==> config.mk <==
export PLATFORM = ihp-sg13g2
export DESIGN_NAME = pmem_arbiter
export DESIGN_NICKNAME = d
export VERILOG_FILES = /design/src/rtl/pmem_arbiter.sv
export SDC_FILE = /design/constraint.sdc
export NUM_CORES = 1
export LEC_CHECK = 0
export ABC_AREA = 1
export BUFFER_PORTS_ARGS = -buffer_cell sg13g2_buf_1
export CORE_AREA = 18 18 81 84
export DETAILED_ROUTE_END_ITERATION = 8
export DIE_AREA = 0 0 99 102
export RECOVER_POWER = 50
export SYNTH_ARGS = -nofsm -noshare
export SYNTH_HDL_FRONTEND = slang
export SYNTH_SLANG_ARGS = --single-unit
==> constraint.sdc <==
create_clock -name CLK -period 0.8 [get_ports CLK]
set_input_delay 0.16 -clock CLK [delete_from_list [all_inputs] [get_ports CLK]]
set_output_delay 0.16 -clock CLK [all_outputs]
set_load 0.02 [all_outputs]
==> src/rtl/pmem_arbiter.sv <==
// Program memory arbiter: CPU fetch path vs. loader/debug port.
// Starvation-bounded arbitration with lock, one access per cycle, 1-cycle read return.
module pmem_arbiter #(
    parameter int ADDR_W     = 8,
    parameter int DATA_W     = 8,
    parameter int STARVE_LIM = 4
) (
    input  logic              CLK,
    input  logic              CLB,
    input  logic              FetchReq,
    input  logic [ADDR_W-1:0] FetchAddr,
    output logic              FetchGnt,
    output logic              FetchValid,
    output logic [DATA_W-1:0] FetchData,
    output logic              Stall,
    input  logic              LoadReq,
    input  logic              LoadWe,
    input  logic              LoadLock,
    input  logic [ADDR_W-1:0] LoadAddr,
    input  logic [DATA_W-1:0] LoadWData,
    output logic              LoadGnt,
    output logic              LoadValid,
    output logic [DATA_W-1:0] LoadRData,
    output logic              MemEn,
    output logic              MemWe,
    output logic [ADDR_W-1:0] MemAddr,
    output logic [DATA_W-1:0] MemWData,
    input  logic [DATA_W-1:0] MemRData
);

    localparam int CNT_W = $clog2(STARVE_LIM + 1);
    localparam logic [CNT_W-1:0] LIM = CNT_W'(STARVE_LIM);

    typedef enum logic [1:0] {
        OWN_NONE  = 2'd0,
        OWN_FETCH = 2'd1,
        OWN_LOAD  = 2'd2
    } owner_t;

    owner_t           owner_q;
    owner_t           owner_d;
    logic [CNT_W-1:0] starve_cnt;
    logic [CNT_W-1:0] starve_d;
    logic             lock_q;
    logic             pend_f;
    logic             pend_d;
    logic             starved;

    assign starved = (starve_cnt == LIM);

    always_comb begin
        FetchGnt = 1'b0;
        LoadGnt  = 1'b0;
        priority case (1'b1)
            lock_q & LoadReq:             LoadGnt  = 1'b1;
            FetchReq & LoadReq & starved: FetchGnt = 1'b1;
            LoadReq:                      LoadGnt  = 1'b1;
            FetchReq:                     FetchGnt = 1'b1;
            default: ;
        endcase
    end

    always_comb begin
        MemEn    = FetchGnt | LoadGnt;
        MemWe    = LoadGnt & LoadWe;
        MemAddr  = '0;
        MemWData = '0;
        if (FetchGnt) begin
            MemAddr = FetchAddr;
        end else if (LoadGnt) begin
            MemAddr  = LoadAddr;
            MemWData = LoadWData;
        end
    end

    // Counter only measures an uninterrupted wait by the fetch path
    always_comb begin
        starve_d = starve_cnt;
        if (!FetchReq || FetchGnt) begin
            starve_d = '0;
        end else if (LoadGnt && starve_cnt < LIM) begin
            starve_d = starve_cnt + CNT_W'(1);
        end
    end

    always_comb begin
        owner_d = OWN_NONE;
        if (FetchGnt) begin
            owner_d = OWN_FETCH;
        end else if (LoadGnt && !LoadWe) begin
            owner_d = OWN_LOAD;
        end
    end

    always_comb begin
        pend_d = pend_f;
        if (FetchGnt) begin
            pend_d = 1'b1;
        end else if (FetchValid) begin
            pend_d = 1'b0;
        end
    end

    always_ff @(posedge CLK or negedge CLB) begin
        if (!CLB) begin
            owner_q    <= OWN_NONE;
            starve_cnt <= '0;
            lock_q     <= 1'b0;
            pend_f     <= 1'b0;
        end else begin
            owner_q    <= owner_d;
            starve_cnt <= starve_d;
            lock_q     <= LoadGnt & LoadLock;
            pend_f     <= pend_d;
        end
    end

    assign FetchValid = (owner_q == OWN_FETCH);
    assign LoadValid  = (owner_q == OWN_LOAD);
    assign FetchData  = FetchValid ? MemRData : '0;
    assign LoadRData  = LoadValid ? MemRData : '0;
    assign Stall      = (FetchReq & ~FetchGnt) | (pend_f & ~FetchValid);

endmodule

==> ihp-sg13g2_excerpts/config.mk <==
# Excerpt of ihp-sg13g2/config.mk
# A value set with ?= is a default, which the design's own settings replace.
export DONT_USE_CELLS += \
sg13g2_lgcp_1 \
sg13g2_sighold \
sg13g2_slgcp_1 \
sg13g2_dfrbp_2
export IO_PLACER_V ?= Metal2
export IO_PLACER_H ?= Metal3
export CORE_MARGIN ?= 17.5
export PLACE_DENSITY ?= 0.65
export MIN_ROUTING_LAYER    ?= Metal2
export MAX_ROUTING_LAYER    ?= Metal5
==> ihp-sg13g2_excerpts/tech.lef <==
# Excerpt of ihp-sg13g2/lef/sg13g2_tech.lef
LAYER Metal1
  TYPE ROUTING ;
  DIRECTION HORIZONTAL ;
  PITCH 0.42 ;
  WIDTH 0.16 ;
END Metal1
LAYER Metal2
  TYPE ROUTING ;
  DIRECTION VERTICAL ;
  PITCH 0.48 ;
  WIDTH 0.20 ;
END Metal2
LAYER Metal3
  TYPE ROUTING ;
  DIRECTION HORIZONTAL ;
  PITCH 0.42 ;
  WIDTH 0.20 ;
END Metal3
LAYER Metal4
  TYPE ROUTING ;
  DIRECTION VERTICAL ;
  PITCH 0.48 ;
  WIDTH 0.20 ;
END Metal4
LAYER Metal5
  TYPE ROUTING ;
  DIRECTION HORIZONTAL ;
  PITCH 0.42 ;
  WIDTH 0.20 ;
END Metal5
# Excerpt of ihp-sg13g2/lef/sg13g2_stdcell.lef
SITE CoreSite
  CLASS CORE ;
  SIZE 0.48 BY 3.78 ;
END CoreSite
==> ihp-sg13g2_excerpts/setRC.tcl <==
# Excerpt of ihp-sg13g2/setRC.tcl
# kohm/um and pF/um, for estimates until the routed wires are extracted.
set_layer_rc -layer Metal2 -resistance 2.53519E-03 -capacitance 1.69121E-04
set_layer_rc -layer Metal3 -resistance 1.54329E-03 -capacitance 1.82832E-04
set_layer_rc -layer Metal4 -resistance 6.31424E-04 -capacitance 1.66454E-04
set_layer_rc -layer Metal5 -resistance 6.84051E-04 -capacitance 8.57431E-05
set_wire_rc -signal -resistance 2.07259E-03 -capacitance 1.73072E-04
set_wire_rc -clock -resistance 2.48603E-03 -capacitance 1.44812E-04
==> ihp-sg13g2_excerpts/cells.lib <==
/* An excerpt, not the whole library; the values are those that the flow read. It holds, for a
   selection of cell families, the type with the most total area after synthesis of the first run.
   It also covers part of the worst setup path after synthesis of the first run. Delay tables are
   given for some arcs of that path, cut to the rows and columns near its slews and loads. Further
   tables are examples, with their first few index points only. Other cells, attributes and tables
   are omitted. */
/* ihp-sg13g2/lib/sg13g2_stdcell_typ_1p20V_25C.lib */
library (sg13g2_stdcell_typ_1p20V_25C) {
  delay_model : table_lookup;
  capacitive_load_unit (1,pf);
  leakage_power_unit : "1pW";
  time_unit : "1ns";
  voltage_unit : "1V";
  nom_temperature : 25;
  nom_voltage : 1.2;
  operating_conditions (sg13g2_stdcell_typ_1p20V_25C) {
    process : 1;
    temperature : 25;
    voltage : 1.2;
  }
  power_lut_template (POWER_7x7ds1) {
    variable_1 : input_transition_time;
    variable_2 : total_output_net_capacitance;
  }
  lu_table_template (TIMING_DELAY_7x7ds1) {
    variable_1 : input_net_transition;
    variable_2 : total_output_net_capacitance;
  }
  power_lut_template (passive_POWER_7x1ds1) {
    variable_1 : input_transition_time;
  }
  cell (sg13g2_dfrbpq_1) {
    area : 48.9888;
    cell_leakage_power : 510.516;
    pin (Q) {
      direction : "output";
      function : "IQ";
      timing () {
        related_pin : "CLK";
        timing_sense : non_unate;
        timing_type : rising_edge;
        cell_rise (TIMING_DELAY_7x7ds1) {
          index_1 ("0.0186, 0.0966, 0.174");
          index_2 ("0.001, 0.0234");
          values ( \
            "0.156312, 0.221556", \
            "0.193883, 0.259702", \
            "0.219552, 0.28525" \
          );
        }
      }
    }
    pin (CLK) {
      direction : "input";
      capacitance : 0.00276968;
      rise_capacitance : 0.00296935;
      fall_capacitance : 0.00253673;
      internal_power () {
        rise_power (passive_POWER_7x1ds1) {
          index_1 ("0.0186, 0.0966, 0.174");
          values ( \
            "0.0110468, 0.0106605, 0.0106869" \
          );
        }
      }
    }
    pin (D) {
      direction : "input";
      capacitance : 0.00141962;
      rise_capacitance : 0.00140953;
      fall_capacitance : 0.00142972;
    }
    pin (RESET_B) {
      direction : "input";
      capacitance : 0.00508666;
      rise_capacitance : 0.00509659;
      fall_capacitance : 0.00507838;
    }
    ff (IQ,IQN) {
      clear : "RESET_B'";
      clocked_on : "CLK";
      next_state : "D";
    }
  }
  cell (sg13g2_inv_1) {
    area : 5.4432;
    cell_leakage_power : 63.0032;
    pin (Y) {
      direction : "output";
      function : "!(A)";
      timing () {
        related_pin : "A";
        timing_sense : negative_unate;
        timing_type : combinational;
        cell_fall (TIMING_DELAY_7x7ds1) {
          index_1 ("0.0186, 0.0966, 0.174");
          index_2 ("0.001, 0.0234");
          values ( \
            "0.0198838, 0.0721482", \
            "0.0396842, 0.11785", \
            "0.0504068, 0.151895" \
          );
        }
      }
    }
    pin (A) {
      direction : "input";
      capacitance : 0.00286745;
      rise_capacitance : 0.0029192;
      fall_capacitance : 0.00281571;
    }
  }
  cell (sg13g2_inv_2) {
    area : 7.2576;
    pin (Y) {
      direction : "output";
      function : "!(A)";
      timing () {
        related_pin : "A";
        timing_sense : negative_unate;
        timing_type : combinational;
        cell_fall (TIMING_DELAY_7x7ds1) {
          index_1 ("0.0966, 0.174, 0.3294, 0.6408");
          index_2 ("0.001, 0.0468");
          values ( \
            "0.0342181, 0.117249", \
            "0.0429622, 0.15119", \
            "0.0539328, 0.201876", \
            "0.0687964, 0.27678" \
          );
        }
      }
    }
    pin (A) {
      direction : "input";
      capacitance : 0.00567488;
      rise_capacitance : 0.0057764;
      fall_capacitance : 0.00557335;
    }
  }
  cell (sg13g2_nand2_1) {
    area : 7.2576;
    cell_leakage_power : 81.2456;
    pin (Y) {
      direction : "output";
      function : "!(A*B)";
      internal_power () {
        related_pin : "B";
        rise_power (POWER_7x7ds1) {
          index_1 ("0.0186, 0.0966, 0.174");
          index_2 ("0.001, 0.0234");
          values ( \
            "0.00191815, 0.00206323", \
            "0.00176814, 0.00192937", \
            "0.00188254, 0.00186873" \
          );
        }
      }
    }
    pin (A) {
      direction : "input";
      capacitance : 0.00288593;
      rise_capacitance : 0.00292764;
      fall_capacitance : 0.00284422;
    }
    pin (B) {
      direction : "input";
      capacitance : 0.00297812;
      rise_capacitance : 0.00309603;
      fall_capacitance : 0.0028602;
    }
  }
  cell (sg13g2_nor2_1) {
    area : 7.2576;
    cell_leakage_power : 82.9235;
    pin (Y) {
      direction : "output";
      function : "!(A+B)";
      timing () {
        related_pin : "B";
        timing_sense : negative_unate;
        timing_type : combinational;
        cell_rise (TIMING_DELAY_7x7ds1) {
          index_1 ("0.0186, 0.0966");
          index_2 ("0.001, 0.0234, 0.039, 0.0648");
          values ( \
            "0.0354437, 0.167884, 0.257977, 0.406183", \
            "0.0583183, 0.203188, 0.293381, 0.442158" \
          );
        }
      }
    }
    pin (A) {
      direction : "input";
      capacitance : 0.00304068;
      rise_capacitance : 0.00301218;
      fall_capacitance : 0.00306918;
    }
    pin (B) {
      direction : "input";
      capacitance : 0.00291906;
      rise_capacitance : 0.00299277;
      fall_capacitance : 0.00284534;
    }
  }
}
The excerpt's cells in the synthesized netlist of the first run
instances and area
  cell              number  area of all instances (um2)
  dfrbpq_1          7       342.9
  nand2_1           19      137.9
  nor2_1            19      137.9
  inv_1             13      70.8
  inv_2             3       21.8
  other types (13)  35      357.4
  total             96      1068.7

Worst setup path after synthesis of the first run, arc by arc
No wires, ideal clock.

start of the path
  path type = reg-to-output
  launch clock arrival = 0.0000 ns

arcs
  cell      pins      edges         slew at the input (ns)  load capacitance (pF)  cell delay (ns)  arrival at the output (ns)
  dfrbpq_1  CLK to Q  rise to rise  0.0000                  0.0029                 0.1529           0.1529
  inv_1     A to Y    rise to fall  0.0245                  0.0057                 0.0327           0.1857
  nor2_1    B to Y    fall to rise  0.0250                  0.0328                 0.2253           0.4109
  inv_2     A to Y    rise to fall  0.2830                  0.0228                 0.1153           0.5263
  nor2_1    B to Y    fall to rise  0.0854                  0.0200                 0.1764           0.7027

end of the path
  arrival time = 0.7027 ns
  data required time = 0.6400 ns
  path slack = -0.0627 ns

==> results of run 1 <==
-- final cells by class --
cell class	instances	area, µm²
inverters	16	103.4
flip-flops and latches	7	344.7
fillers	223	1753
multi-input cells	70	718.5
repair buffers	98	1058
clock inverters	1	5.443
clock buffers	3	27.22
-- metrics by stage --
stage | instance area (µm²) | std cells
finish | 2257 | 195
global route | 2257 | 195
CTS | 2079 | 197
detailed placement | 1787 | 188
global placement | 1787 | 188
floorplan | 1101 | 96
-- registers in the layout (all words and copies together), names as in the netlist --
signal	flops
owner_q	2
starve_cnt	3
pend_f	1
lock_q	1
-- where the power goes --
part	internal, W	switching, W	total, W
clock network	0.0000777	0.0000794	0.000157
logic	0.000214	0.000207	0.000422
registers	0.000490	0.00000490	0.000494
total	0.000781	0.000292	0.00107
-- worst max-delay path by stage --
stage	start	endpoint	slack, ps	cells past startpoint
2_1_floorplan	starve_cnt[2]	MemAddr[0]	4	7
3_3_place_gp	FetchReq	MemAddr[3]	-150	10
3_5_place_dp	FetchReq	MemAddr[3]	-190	10
4_1_cts	lock_q	MemAddr[3]	-300	9
5_1_grt	lock_q	MemAddr[2]	-370	8
6_report	lock_q	MemWData[4]	-290	8
-- repair_timing --
action / CTS / global route
gates resized for setup: 69 / 22
pin swaps: 1 / 1
endpoints found under the hold margin: 0 / 0
setup buffers: 7 / 1
hold buffers: 0 / 0
setup endpoints to repair: 39 / 42
gates cloned: 0 / 0
-- synthesized netlist by cell type (all sizes together) --
cell type	number
nand3	9
inv	16
buf	3
dfrbpq	7
or2	1
nand2	23
a21oi	2
nand3b	1
o21ai	2
xor2	1
nor2b	11
nor2	20
-- worst reg2reg max path, delay by kind of cell (launching register included) --
family,cells,stage delay [ps]
buffers and inverters,2,170
AOI/OAI and AO/OA,1,30
DFF,1,200
and+or+nand+nor,5,290
-- logic make-up (layout without fill, tap and decap cells) --
family                 after synthesis  after routing  synth area share
AO/OA/AOI/OAI                        4              4           0.03396
AND/OR/NAND/NOR                     65             65            0.5025
XOR/XNOR                             1              1           0.01358
buffers and inverters               19            118            0.1290
flip-flops                           7              7            0.3209
-- metal layers --
metal | GRT usage | up-vias
Metal1 | - | 492
Metal2 | 0.1222 | 412
Metal3 | 0.1152 | 6
Metal4 | 0 | 0
Metal5 | 0 | -
==> metrics.md, run 1 <==
| Metric | Value |
|---|---|
| Status | `complete, but fails checks` |
| Failing checks | `negative setup slack` |
| Post-synthesis cell count | `96` |
| Final worst path period share | `1.368` |
| Final setup vio count | `38` |
| Tap Count | `0` |
| Worst-Skew Late Latency | `150 ps` |
| Max incr delay on CP | `180 ps` |
| Worst vdd ir | `0.004973 V` |
| Vias | `910` |
| 1st-iter DRT viols | `14` |
| WL Metal4 | `~15 µm` |
| Least-Margin Pin Slew | `197.8 ps` |
| Top Metal Used | `Metal4` |
| RR Endpoint | `pend_f` |
| WS Path Type | `flop to output pin` |
| WL Metal2 | `2000 µm` |
| Skew final | `2.782 ps` |
| Most frequent cells in the layout | `51 x buf_1, 32 x buf_2, 19 x nor2_2` |
| Maxcap violations | `0` |
| Count of cell types in the netlist | `18` |
| Req. time, crit path | `640 ps` |
| Power density over the cells | `between 400 and 500 mW/mm²` |
| Die width | `99 µm` |
| Critical Path End Type | `output pin` |
| WHS Endpoint | `lock_q` |
| Worst path bufs/invs | `4` |
| Synth area leaders | `dfrbpq_1 32%, nand2_1 13%, nor2_1 13%` |
| Die Ht | `102 µm` |
| FP Rows | `17` |
| First-pass GRT wire length | `about 6600 µm` |
| Max Freq | `around 910 MHz` |
| Initial DRT Pass Iterations | `4` |
| Worst rel slew slack | `0.9211` |
| Clock root cell | `buf_2` |
| R2r worst-path depth | `8` |
| Tot Pwr | `0.001073 W` |
| Num CTS Buffers | `3` |
| Clock-pin transition on the worst setup and hold timing paths | `40 ps` |
| Post-Route Setup TNS | `-6142 ps` |
| Largest net degree at the start of global routing | `9` |
| Final Max Slew Viols | `0` |
| Layout area overhead | `111.2%` |
| Share of cells above drive strength 1 | `0.4974` |
| Vias in the first global route | `955` |
| Detail Route Antenna Nets | `0` |
| Commonest non-fill, non-tap cell in the layout | `buf_1` |
| Buffers added on ports | `76` |
| Sequential share of the synthesized area | `0.3209` |
| H-tree depth | `1` |
| # clock sinks | `7` |
| Worst-path maximum fanout | `8` |
| Worst slack, placed | `-192.4 ps` |
| Clock Tree Buf Depth | `2` |
| HPWL Detailed | `3602 µm` |
| Initial antenna violation count | `0` |
| P_leak | `about 130 nW` |
| Total Nets Final | `234` |
| Die Area | `0.01010 mm²` |
| N_diodes | `0` |
| Routed WL | `between 4000 and 5000 µm` |
| Crit-path slowest cell | `dfrbpq_1` |
| Critical Path AT | `930 ps` |
| DRC | `0` |
| Synth top area share | `0.3209` |
| Hold Path Class | `primary input to flop` |
| Worst r2r src | `starve_cnt[2]` |
| Hold path cells | `2` |
| Crit path time final | `~1100 ps` |
| Initial Utilization | `0.2665` |
| Hold Slack | `between 150 and 200 ps` |
| Total GRT Usage | `0.05945` |
| CTS tree | `done` |
| YS warnings | `1` |
| Worst R2R Setup Slack | `-10 ps` |
| I/O pins | `77` |
| Post-synthesis instance area | `0.001069 mm²` |
| Syn avg cell area | `approximately 11 µm²` |
| Vias per Instance | `4.667` |
| Final setup margin | `-294.3 ps` |
| Crit path cell chain | `inv_2, nor2b_2, nand2_2, nand2_2, buf_2, buf_8, nor2b_1, buf_2` |
| Layout Utilization | `0.5629` |
| Routability cong. | `between 0.6 and 0.7` |
| Metal3 Wirelength | `approximately 2600 µm` |
| RSZ-0062 raised after global routing | `yes` |
| Routed length per instance | `23.47 µm` |
| FF+latch count, synth | `7` |
| Grt total ovfl | `0` |
| Syn nets | `134` |
| Max-fanout violation count | `0` |
| Synth area leader | `dfrbpq_1` |
| CP top delay family | `buffers and inverters` |
| Hold Vio Cnt, Final | `0` |
| Critical Path Start Type | `flop` |
| Core area | `between 0.004 and 0.005 mm²` |
| Hold Path Origin | `LoadLock` |
(Power assumes the default switching activity.)
==> run 2, diff against run 1 <==
==> constraint.sdc (replaced) <==
create_clock -name CLK -period 0.8 [get_ports CLK]
set_input_delay 0.04 -clock CLK [delete_from_list [all_inputs] [get_ports CLK]]
set_output_delay 0.04 -clock CLK [all_outputs]
set_load 0.02 [all_outputs]
==> run 2 against run 1 <==
Compared with the run above:
- the run still ends with negative setup slack unresolved
- non-clock buffer count fell by 5
- first-iteration DRC count rose to 2.9 times the previous value
- sequential power barely moved
- count of clock-buffer cells in the layout did not move
- register-to-register slack barely moved
- maximum frequency rose by 16%
- worst hold slack got worse by 150 ps
- design area fell by 7.2%
- routed wire length fell by 9.0%
- clock skew fell by 1.6 ps
- critical endpoint is now MemAddr[5]
==> metrics.md, run 2 (synthesis results as in run 1) <==
| Metric | Value |
|---|---|
| Reg with most FFs | `starve_cnt (unchanged)` |
| Hold Vio Cnt, Final | `0 (unchanged)` |
| P_leak | `136.0 nW (was 134.3 nW)` |
| Commonest non-fill, non-tap cell in the layout | `buf_1 (unchanged)` |
| Skew final | `1.202 ps (was 2.782 ps)` |
| Post-Route Setup TNS | `-2266 ps (was -6142 ps)` |
| Crit. Startpoint | `lock_q (unchanged)` |
| Critical Path Start Type | `flop (unchanged)` |
| Routed WL | `4166 µm (was 4576 µm)` |
| Hold Path Origin | `LoadWe (was LoadLock)` |
| N_diodes | `0 (unchanged)` |
| Tap Count | `0 (unchanged)` |
| Largest register FFs | `3 (unchanged)` |
| Metal3 Wirelength | `2036 µm (was 2561 µm)` |
| WHS Endpoint | `owner_q[1] (was lock_q)` |
| Placed cell areas | `0.001687 mm² (was 0.001787 mm²)` |
| Vias | `844 (was 910)` |
| Max Freq | `1061 MHz (was 913.9 MHz)` |
| Post-route cell area | `0.002096 mm² (was 0.002257 mm²)` |
| Detail Route Antenna Nets | `0 (unchanged)` |
| Largest net degree at the start of global routing | `9 (unchanged)` |
| WS Path Type | `flop to output pin (unchanged)` |
| Final worst path period share | `1.178 (was 1.368)` |
| 1st-iter DRT viols | `41 (was 14)` |
| # clock sinks | `7 (unchanged)` |
| Worst-Skew Late Latency | `150 ps (about the same)` |
| Critical Path End Type | `output pin (unchanged)` |
| RSZ-0062 raised after global routing | `yes (unchanged)` |
| Routed length per instance | `21.93 µm (was 23.47 µm)` |
| Maxcap violations | `0 (unchanged)` |
| Total GRT Usage | `0.05507 (was 0.05945)` |
| Worst rel slew slack | `0.9209 (was 0.9211)` |
| Worst R2R Setup Slack | `-10 ps (about the same)` |
| Failing checks | `negative setup slack (unchanged)` |
| Least-Margin Pin Slew | `198.2 ps (was 197.8 ps)` |
| Die Area | `0.01010 mm² (unchanged)` |
| H-tree depth | `1 (unchanged)` |
| Final setup vio count | `22 (was 38)` |
| Crit path time final | `942.3 ps (was 1094 ps)` |
| Vias in the first global route | `910 (was 955)` |
| Largest registers in the final layout | `starve_cnt x3, owner_q x2 (unchanged)` |
| CTS tree | `done (unchanged)` |
| Total Nets Final | `229 (was 234)` |
| Cts hold-fix bufs | `0 (unchanged)` |
| Critical Path AT | `900 ps (was 930 ps)` |
| Initial DRT Pass Iterations | `4 (unchanged)` |
| Buffers added on ports | `76 (unchanged)` |
| Hold Path Class | `primary input to flop (unchanged)` |
| Layout area overhead | `96.09% (was 111.2%)` |
| Num CTS Buffers | `3 (unchanged)` |
| Final setup margin | `-142.3 ps (was -294.3 ps)` |
| Worst vdd ir | `0.003568 V (was 0.004973 V)` |
| Clock Tree Buf Depth | `2 (unchanged)` |
| R2r worst-path depth | `8 (unchanged)` |
| Worst-path maximum fanout | `7 (was 8)` |
| Die width | `99 µm (unchanged)` |
| DRC | `0 (unchanged)` |
| Hold path cells | `2 (unchanged)` |
| Grt total ovfl | `0 (unchanged)` |
| Final Max Slew Viols | `0 (unchanged)` |
| Max-fanout violation count | `0 (unchanged)` |
| Clock root cell | `buf_2 (unchanged)` |
| Status | `complete, but fails checks (unchanged)` |
| Vias per Instance | `4.442 (was 4.667)` |
| Core area | `0.004010 mm² (unchanged)` |
| Initial antenna violation count | `0 (unchanged)` |
| WL Metal4 | `36 µm (was 15 µm)` |
| Power density over the cells | `491.6 mW/mm² (was 475.4 mW/mm²)` |
| Die Ht | `102 µm (unchanged)` |
| RR Endpoint | `pend_f (unchanged)` |
| First-pass GRT wire length | `6026 µm (was 6552 µm)` |
| Layout Utilization | `0.5226 (was 0.5629)` |
| HPWL Detailed | `3465 µm (was 3602 µm)` |
| Most frequent cells in the layout | `51 x buf_1, 33 x buf_2, 15 x nand2_2 (was 51 x buf_1, 32 x buf_2, 19 x nor2_2)` |
| I/O pins | `77 (unchanged)` |
| Initial Utilization | `0.2665 (unchanged)` |
| Share of cells above drive strength 1 | `0.4316 (was 0.4974)` |
| WL Metal2 | `2093 µm (was 2000 µm)` |
| Clock-pin transition on the worst setup and hold timing paths | `50 ps (was 40 ps)` |
| FP Rows | `17 (unchanged)` |
| Routability cong. | `0.5902 (was 0.6339)` |
| Req. time, crit path | `760 ps (was 640 ps)` |
| Worst r2r src | `lock_q (was starve_cnt[2])` |
run 2: cell types whose count changed in the layout (fill, tap and decap cells not counted), moves of 4 or more:
cell	change
buf_8	-8
nor2b_1	+4
nor2_2	-8
nor2b_2	-4
nor2_1	+8
run 2: timing repair:
item	4_1_cts	5_1_grt
endpoints found under the setup margin	35	40
setup buffers	16	2
pin swaps	1	2
gates resized for setup	47	34
gates cloned	0	0
run 2: area by class of cell:
type / count / area [µm²]
Fill cell: 246 / 1914
Timing Repair Buffer: 93 / 938.0
Multi-Input combinational cell: 70 / 678.6
Sequential cell: 7 / 346.6
Inverter: 16 / 99.79
Clock buffer: 3 / 27.22
Clock inverter: 1 / 5.443
run 2: critical path, stage by stage (launching register included):
cell and delay, ps:
dfrbpq_1 180, inv_2 20, nor2b_2 100, nand2_2 60, nand2_2 70, inv_2 50
buf_8 90, nand2_2 30, nand2_1 50, buf_2 100
run 2: worst max path at each step:
stage / slack (ps) / to / cells past startpoint
after global routing: -230 / MemAddr[6] / 8
after CTS: -170 / MemAddr[4] / 8
after detailed placement: -40 / MemAddr[4] / 8
final: -140 / MemAddr[5] / 9
after floorplan: 40 / owner_q[0] / 7
after global placement: 10 / MemWData[4] / 7
run 2: power by group:
group / switching (W) / total, W / internal [W]
registers: 0.00000520 / 0.000495 / 0.000490
logic: 0.000191 / 0.000370 / 0.000179
clock network: 0.0000866 / 0.000165 / 0.0000779
total: 0.000283 / 0.00103 / 0.000747
run 2: stage by stage:
stage,hold slack (ps),cells,power (W),setup WS [ps]
final,6.911,190,0.001030,-142.3
after global routing,11.35,190,0.001089,-233.2
after CTS,1.198,189,0.0009993,-167.0
after detailed placement,170.2,180,0.0007766,-38.43
after global placement,166.4,180,0.0007706,13.65
after floorplan,95.85,96,0.0006518,35.85
run 2: routing by layer:
layer,share of wire,global-route usage,vias up
Metal1,-,-,482
Metal2,0.50,0.1293,356
Metal3,0.49,0.09402,6
Metal4,0.0086,0,0
Metal5,0,0,-
==> run 3, diff against run 2 <==
Clock period 0.8 ns to 1.2 ns, I/O delays scaled along.
==> run 3 against run 2 <==
Compared with the run above:
- the run now ends clean
- cell count decreased by 5.8%
- clock skew increased by 2.4 ps
- via count decreased by 7.7%
- power decreased by 41%
- utilization decreased by 11 points
- combinational power decreased by 53%
- sequential cell count unchanged
- worst hold slack improved by 23 ps
- non-clock buffer count decreased by 11
- die area unchanged
- worst setup slack improved by 260 ps
- critical path depth unchanged
- critical path type unchanged
- largest cell class unchanged
==> metrics.md, run 3 (synthesis results as in run 1) <==
| Metric | Value |
|---|---|
| Hold Slack | `29.49 ps (was 6.911 ps)` |
| Largest registers in the final layout | `starve_cnt x3, owner_q x2 (unchanged)` |
| Clock-pin transition on the worst setup and hold timing paths | `50 ps (about the same)` |
| Critical Path AT | `1030 ps (was 900 ps)` |
| WL Metal2 | `1700 µm (was 2093 µm)` |
| Share of cells above drive strength 1 | `0.06145 (was 0.4316)` |
| Post-Layout Cell Count | `179 (was 190)` |
| Power density over the cells | `368.7 mW/mm² (was 491.6 mW/mm²)` |
| Tot Pwr | `0.0006068 W (was 0.001030 W)` |
| WL Metal4 | `0 µm (was 36 µm)` |
| Total Nets Final | `218 (was 229)` |
| Routability cong. | `0.6242 (was 0.5902)` |
| Hold Vio Cnt, Final | `0 (unchanged)` |
| Req. time, crit path | `1140 ps (was 760 ps)` |
| Clock root cell | `buf_2 (unchanged)` |
| I/O pins | `77 (unchanged)` |
| Critical Path Start Type | `flop (unchanged)` |
| Hold path cells | `2 (unchanged)` |
| Die Ht | `102 µm (unchanged)` |
| Most frequent cells in the layout | `81 x buf_1, 21 x nand2_1, 19 x nor2_1 (was 51 x buf_1, 33 x buf_2, 15 x nand2_2)` |
| Layout area overhead | `53.99% (was 96.09%)` |
| Die Area | `0.01010 mm² (unchanged)` |
| Placed cells | `175 (was 180)` |
| Total GRT Usage | `0.05027 (was 0.05507)` |
| Die width | `99 µm (unchanged)` |
| Critical Path End Type | `output pin (unchanged)` |
| Layout Utilization | `0.4104 (was 0.5226)` |
| Worst-path maximum fanout | `7 (unchanged)` |
| WS Path Type | `flop to output pin (unchanged)` |
| R2r worst-path depth | `7 (was 8)` |
| Initial antenna violation count | `0 (unchanged)` |
| Vias | `779 (was 844)` |
| Routed WL | `3728 µm (was 4166 µm)` |
| Core area | `0.004010 mm² (unchanged)` |
| Metal3 Wirelength | `2027 µm (was 2036 µm)` |
| Commonest non-fill, non-tap cell in the layout | `buf_1 (unchanged)` |
| Initial Utilization | `0.2665 (unchanged)` |
| Tap Count | `0 (unchanged)` |
| 1st-iter DRT viols | `11 (was 41)` |
| Reg with most FFs | `starve_cnt (unchanged)` |
| Vias in the first global route | `817 (was 910)` |
| Max-fanout violation count | `0 (unchanged)` |
| CTS tree | `done (unchanged)` |
| H-tree depth | `1 (unchanged)` |
| Hold Path Class | `primary input to flop (unchanged)` |
| Worst-Skew Late Latency | `150 ps (about the same)` |
| Worst rel slew slack | `0.9207 (was 0.9209)` |
| # clock sinks | `7 (unchanged)` |
| Final worst path period share | `0.9057` |
| Least-Margin Pin Slew | `198.8 ps (was 198.2 ps)` |
| FP Rows | `17 (unchanged)` |
| Num CTS Buffers | `3 (unchanged)` |
| Status | `completed (was complete, but fails checks)` |
| Clock Tree Buf Depth | `2 (unchanged)` |
| Maxcap violations | `0 (unchanged)` |
| N_diodes | `0 (unchanged)` |
| Top Metal Used | `Metal3 (was Metal4)` |
| RSZ-0062 raised after global routing | `no (was yes)` |
| Detail Route Antenna Nets | `0 (unchanged)` |
| First-pass GRT wire length | `5572 µm (was 6026 µm)` |
| Largest register FFs | `3 (unchanged)` |
| Crit path time final | `1087 ps` |
| FILL cells | `265 (was 246)` |
| Final Max Slew Viols | `0 (unchanged)` |
| Worst vdd ir | `0.003120 V (was 0.003568 V)` |
| Grt total ovfl | `0 (unchanged)` |
| Vias per Instance | `4.352 (was 4.442)` |
| Post-Route Setup TNS | `0 ps (was -2266 ps)` |
| Max Freq | `920.1 MHz` |
| Initial DRT Pass Iterations | `3 (was 4)` |
| DRC | `0 (unchanged)` |
| HPWL Detailed | `3452 µm (was 3465 µm)` |
| Buffers added on ports | `76 (unchanged)` |
| Largest net degree at the start of global routing | `9 (unchanged)` |
| Routed length per instance | `20.83 µm (was 21.93 µm)` |
| Skew final | `3.577 ps (was 1.202 ps)` |
| Final setup vio count | `0 (was 22)` |
| P_leak | `153.5 nW (was 136.0 nW)` |
==> run 3: changes by cell type in the layout (fill, tap and decap cells not counted), sizes merged <==
cell and delta:
buf -11
==> run 3: area by class of cell <==
cell class                      count  area, µm²  share of cell area
Multi-Input combinational cell     70      580.6              0.3528
Timing Repair Buffer               82      596.9              0.3627
Inverter                           16      92.53             0.05623
Sequential cell                     7      342.9              0.2084
Clock buffer                        3      27.22             0.01654
Clock inverter                      1      5.443            0.003308
==> run 3: final timing paths <==
kind / start / endpoint / slack [ps]
min in group asynchronous: CLB / starve_cnt[2] / 240
max reg2reg: starve_cnt[2] / owner_q[1] / 380
min reg2reg: pend_f / pend_f / 310
max in group asynchronous: CLB / lock_q / 940
min: LoadWe / owner_q[1] / 30
max: starve_cnt[2] / MemAddr[0] / 110
==> run 3: critical path, stage by stage, from the launching register on <==
cell and delay [ps]:
dfrbpq_1 220, nand2_1 70, nor2b_2 60, nand2_2 60, nand2_2 70, inv_2 40, buf_1 130, nand2_1 60
nand2_1 50, buf_1 120
==> run 3: through the flow <==
stage | instance area [µm²] | worst slack, ps
5_1_grt | 1646 | 12.85
3_3_place_gp | 1618 | 297.6
4_1_cts | 1651 | 68.85
6_report | 1646 | 113.1
3_5_place_dp | 1618 | 244.9
2_1_floorplan | 1069 | 435.8
==> run 3: per-layer routing <==
layer | GRT usage | up-vias
Metal4 | 0 | 0
Metal1 | - | 456
Metal5 | 0 | -
Metal2 | 0.1114 | 323
Metal3 | 0.09104 | 0
==> run 3: power by group <==
| group | switching (W) | total [W] | internal (W) |
|---|---|---|---|
| clock network | 0.0000522 | 0.000104 | 0.0000518 |
| logic | 0.000107 | 0.000173 | 0.0000663 |
| registers | 0.00000364 | 0.000330 | 0.000326 |
==> run 3: what timing repair did <==
item | 4_1_cts | 5_1_grt
endpoints found under the setup margin | 0 | 3
hold buffers | 0 | 0
setup buffers | 0 | 0
resized for setup | 0 | 1
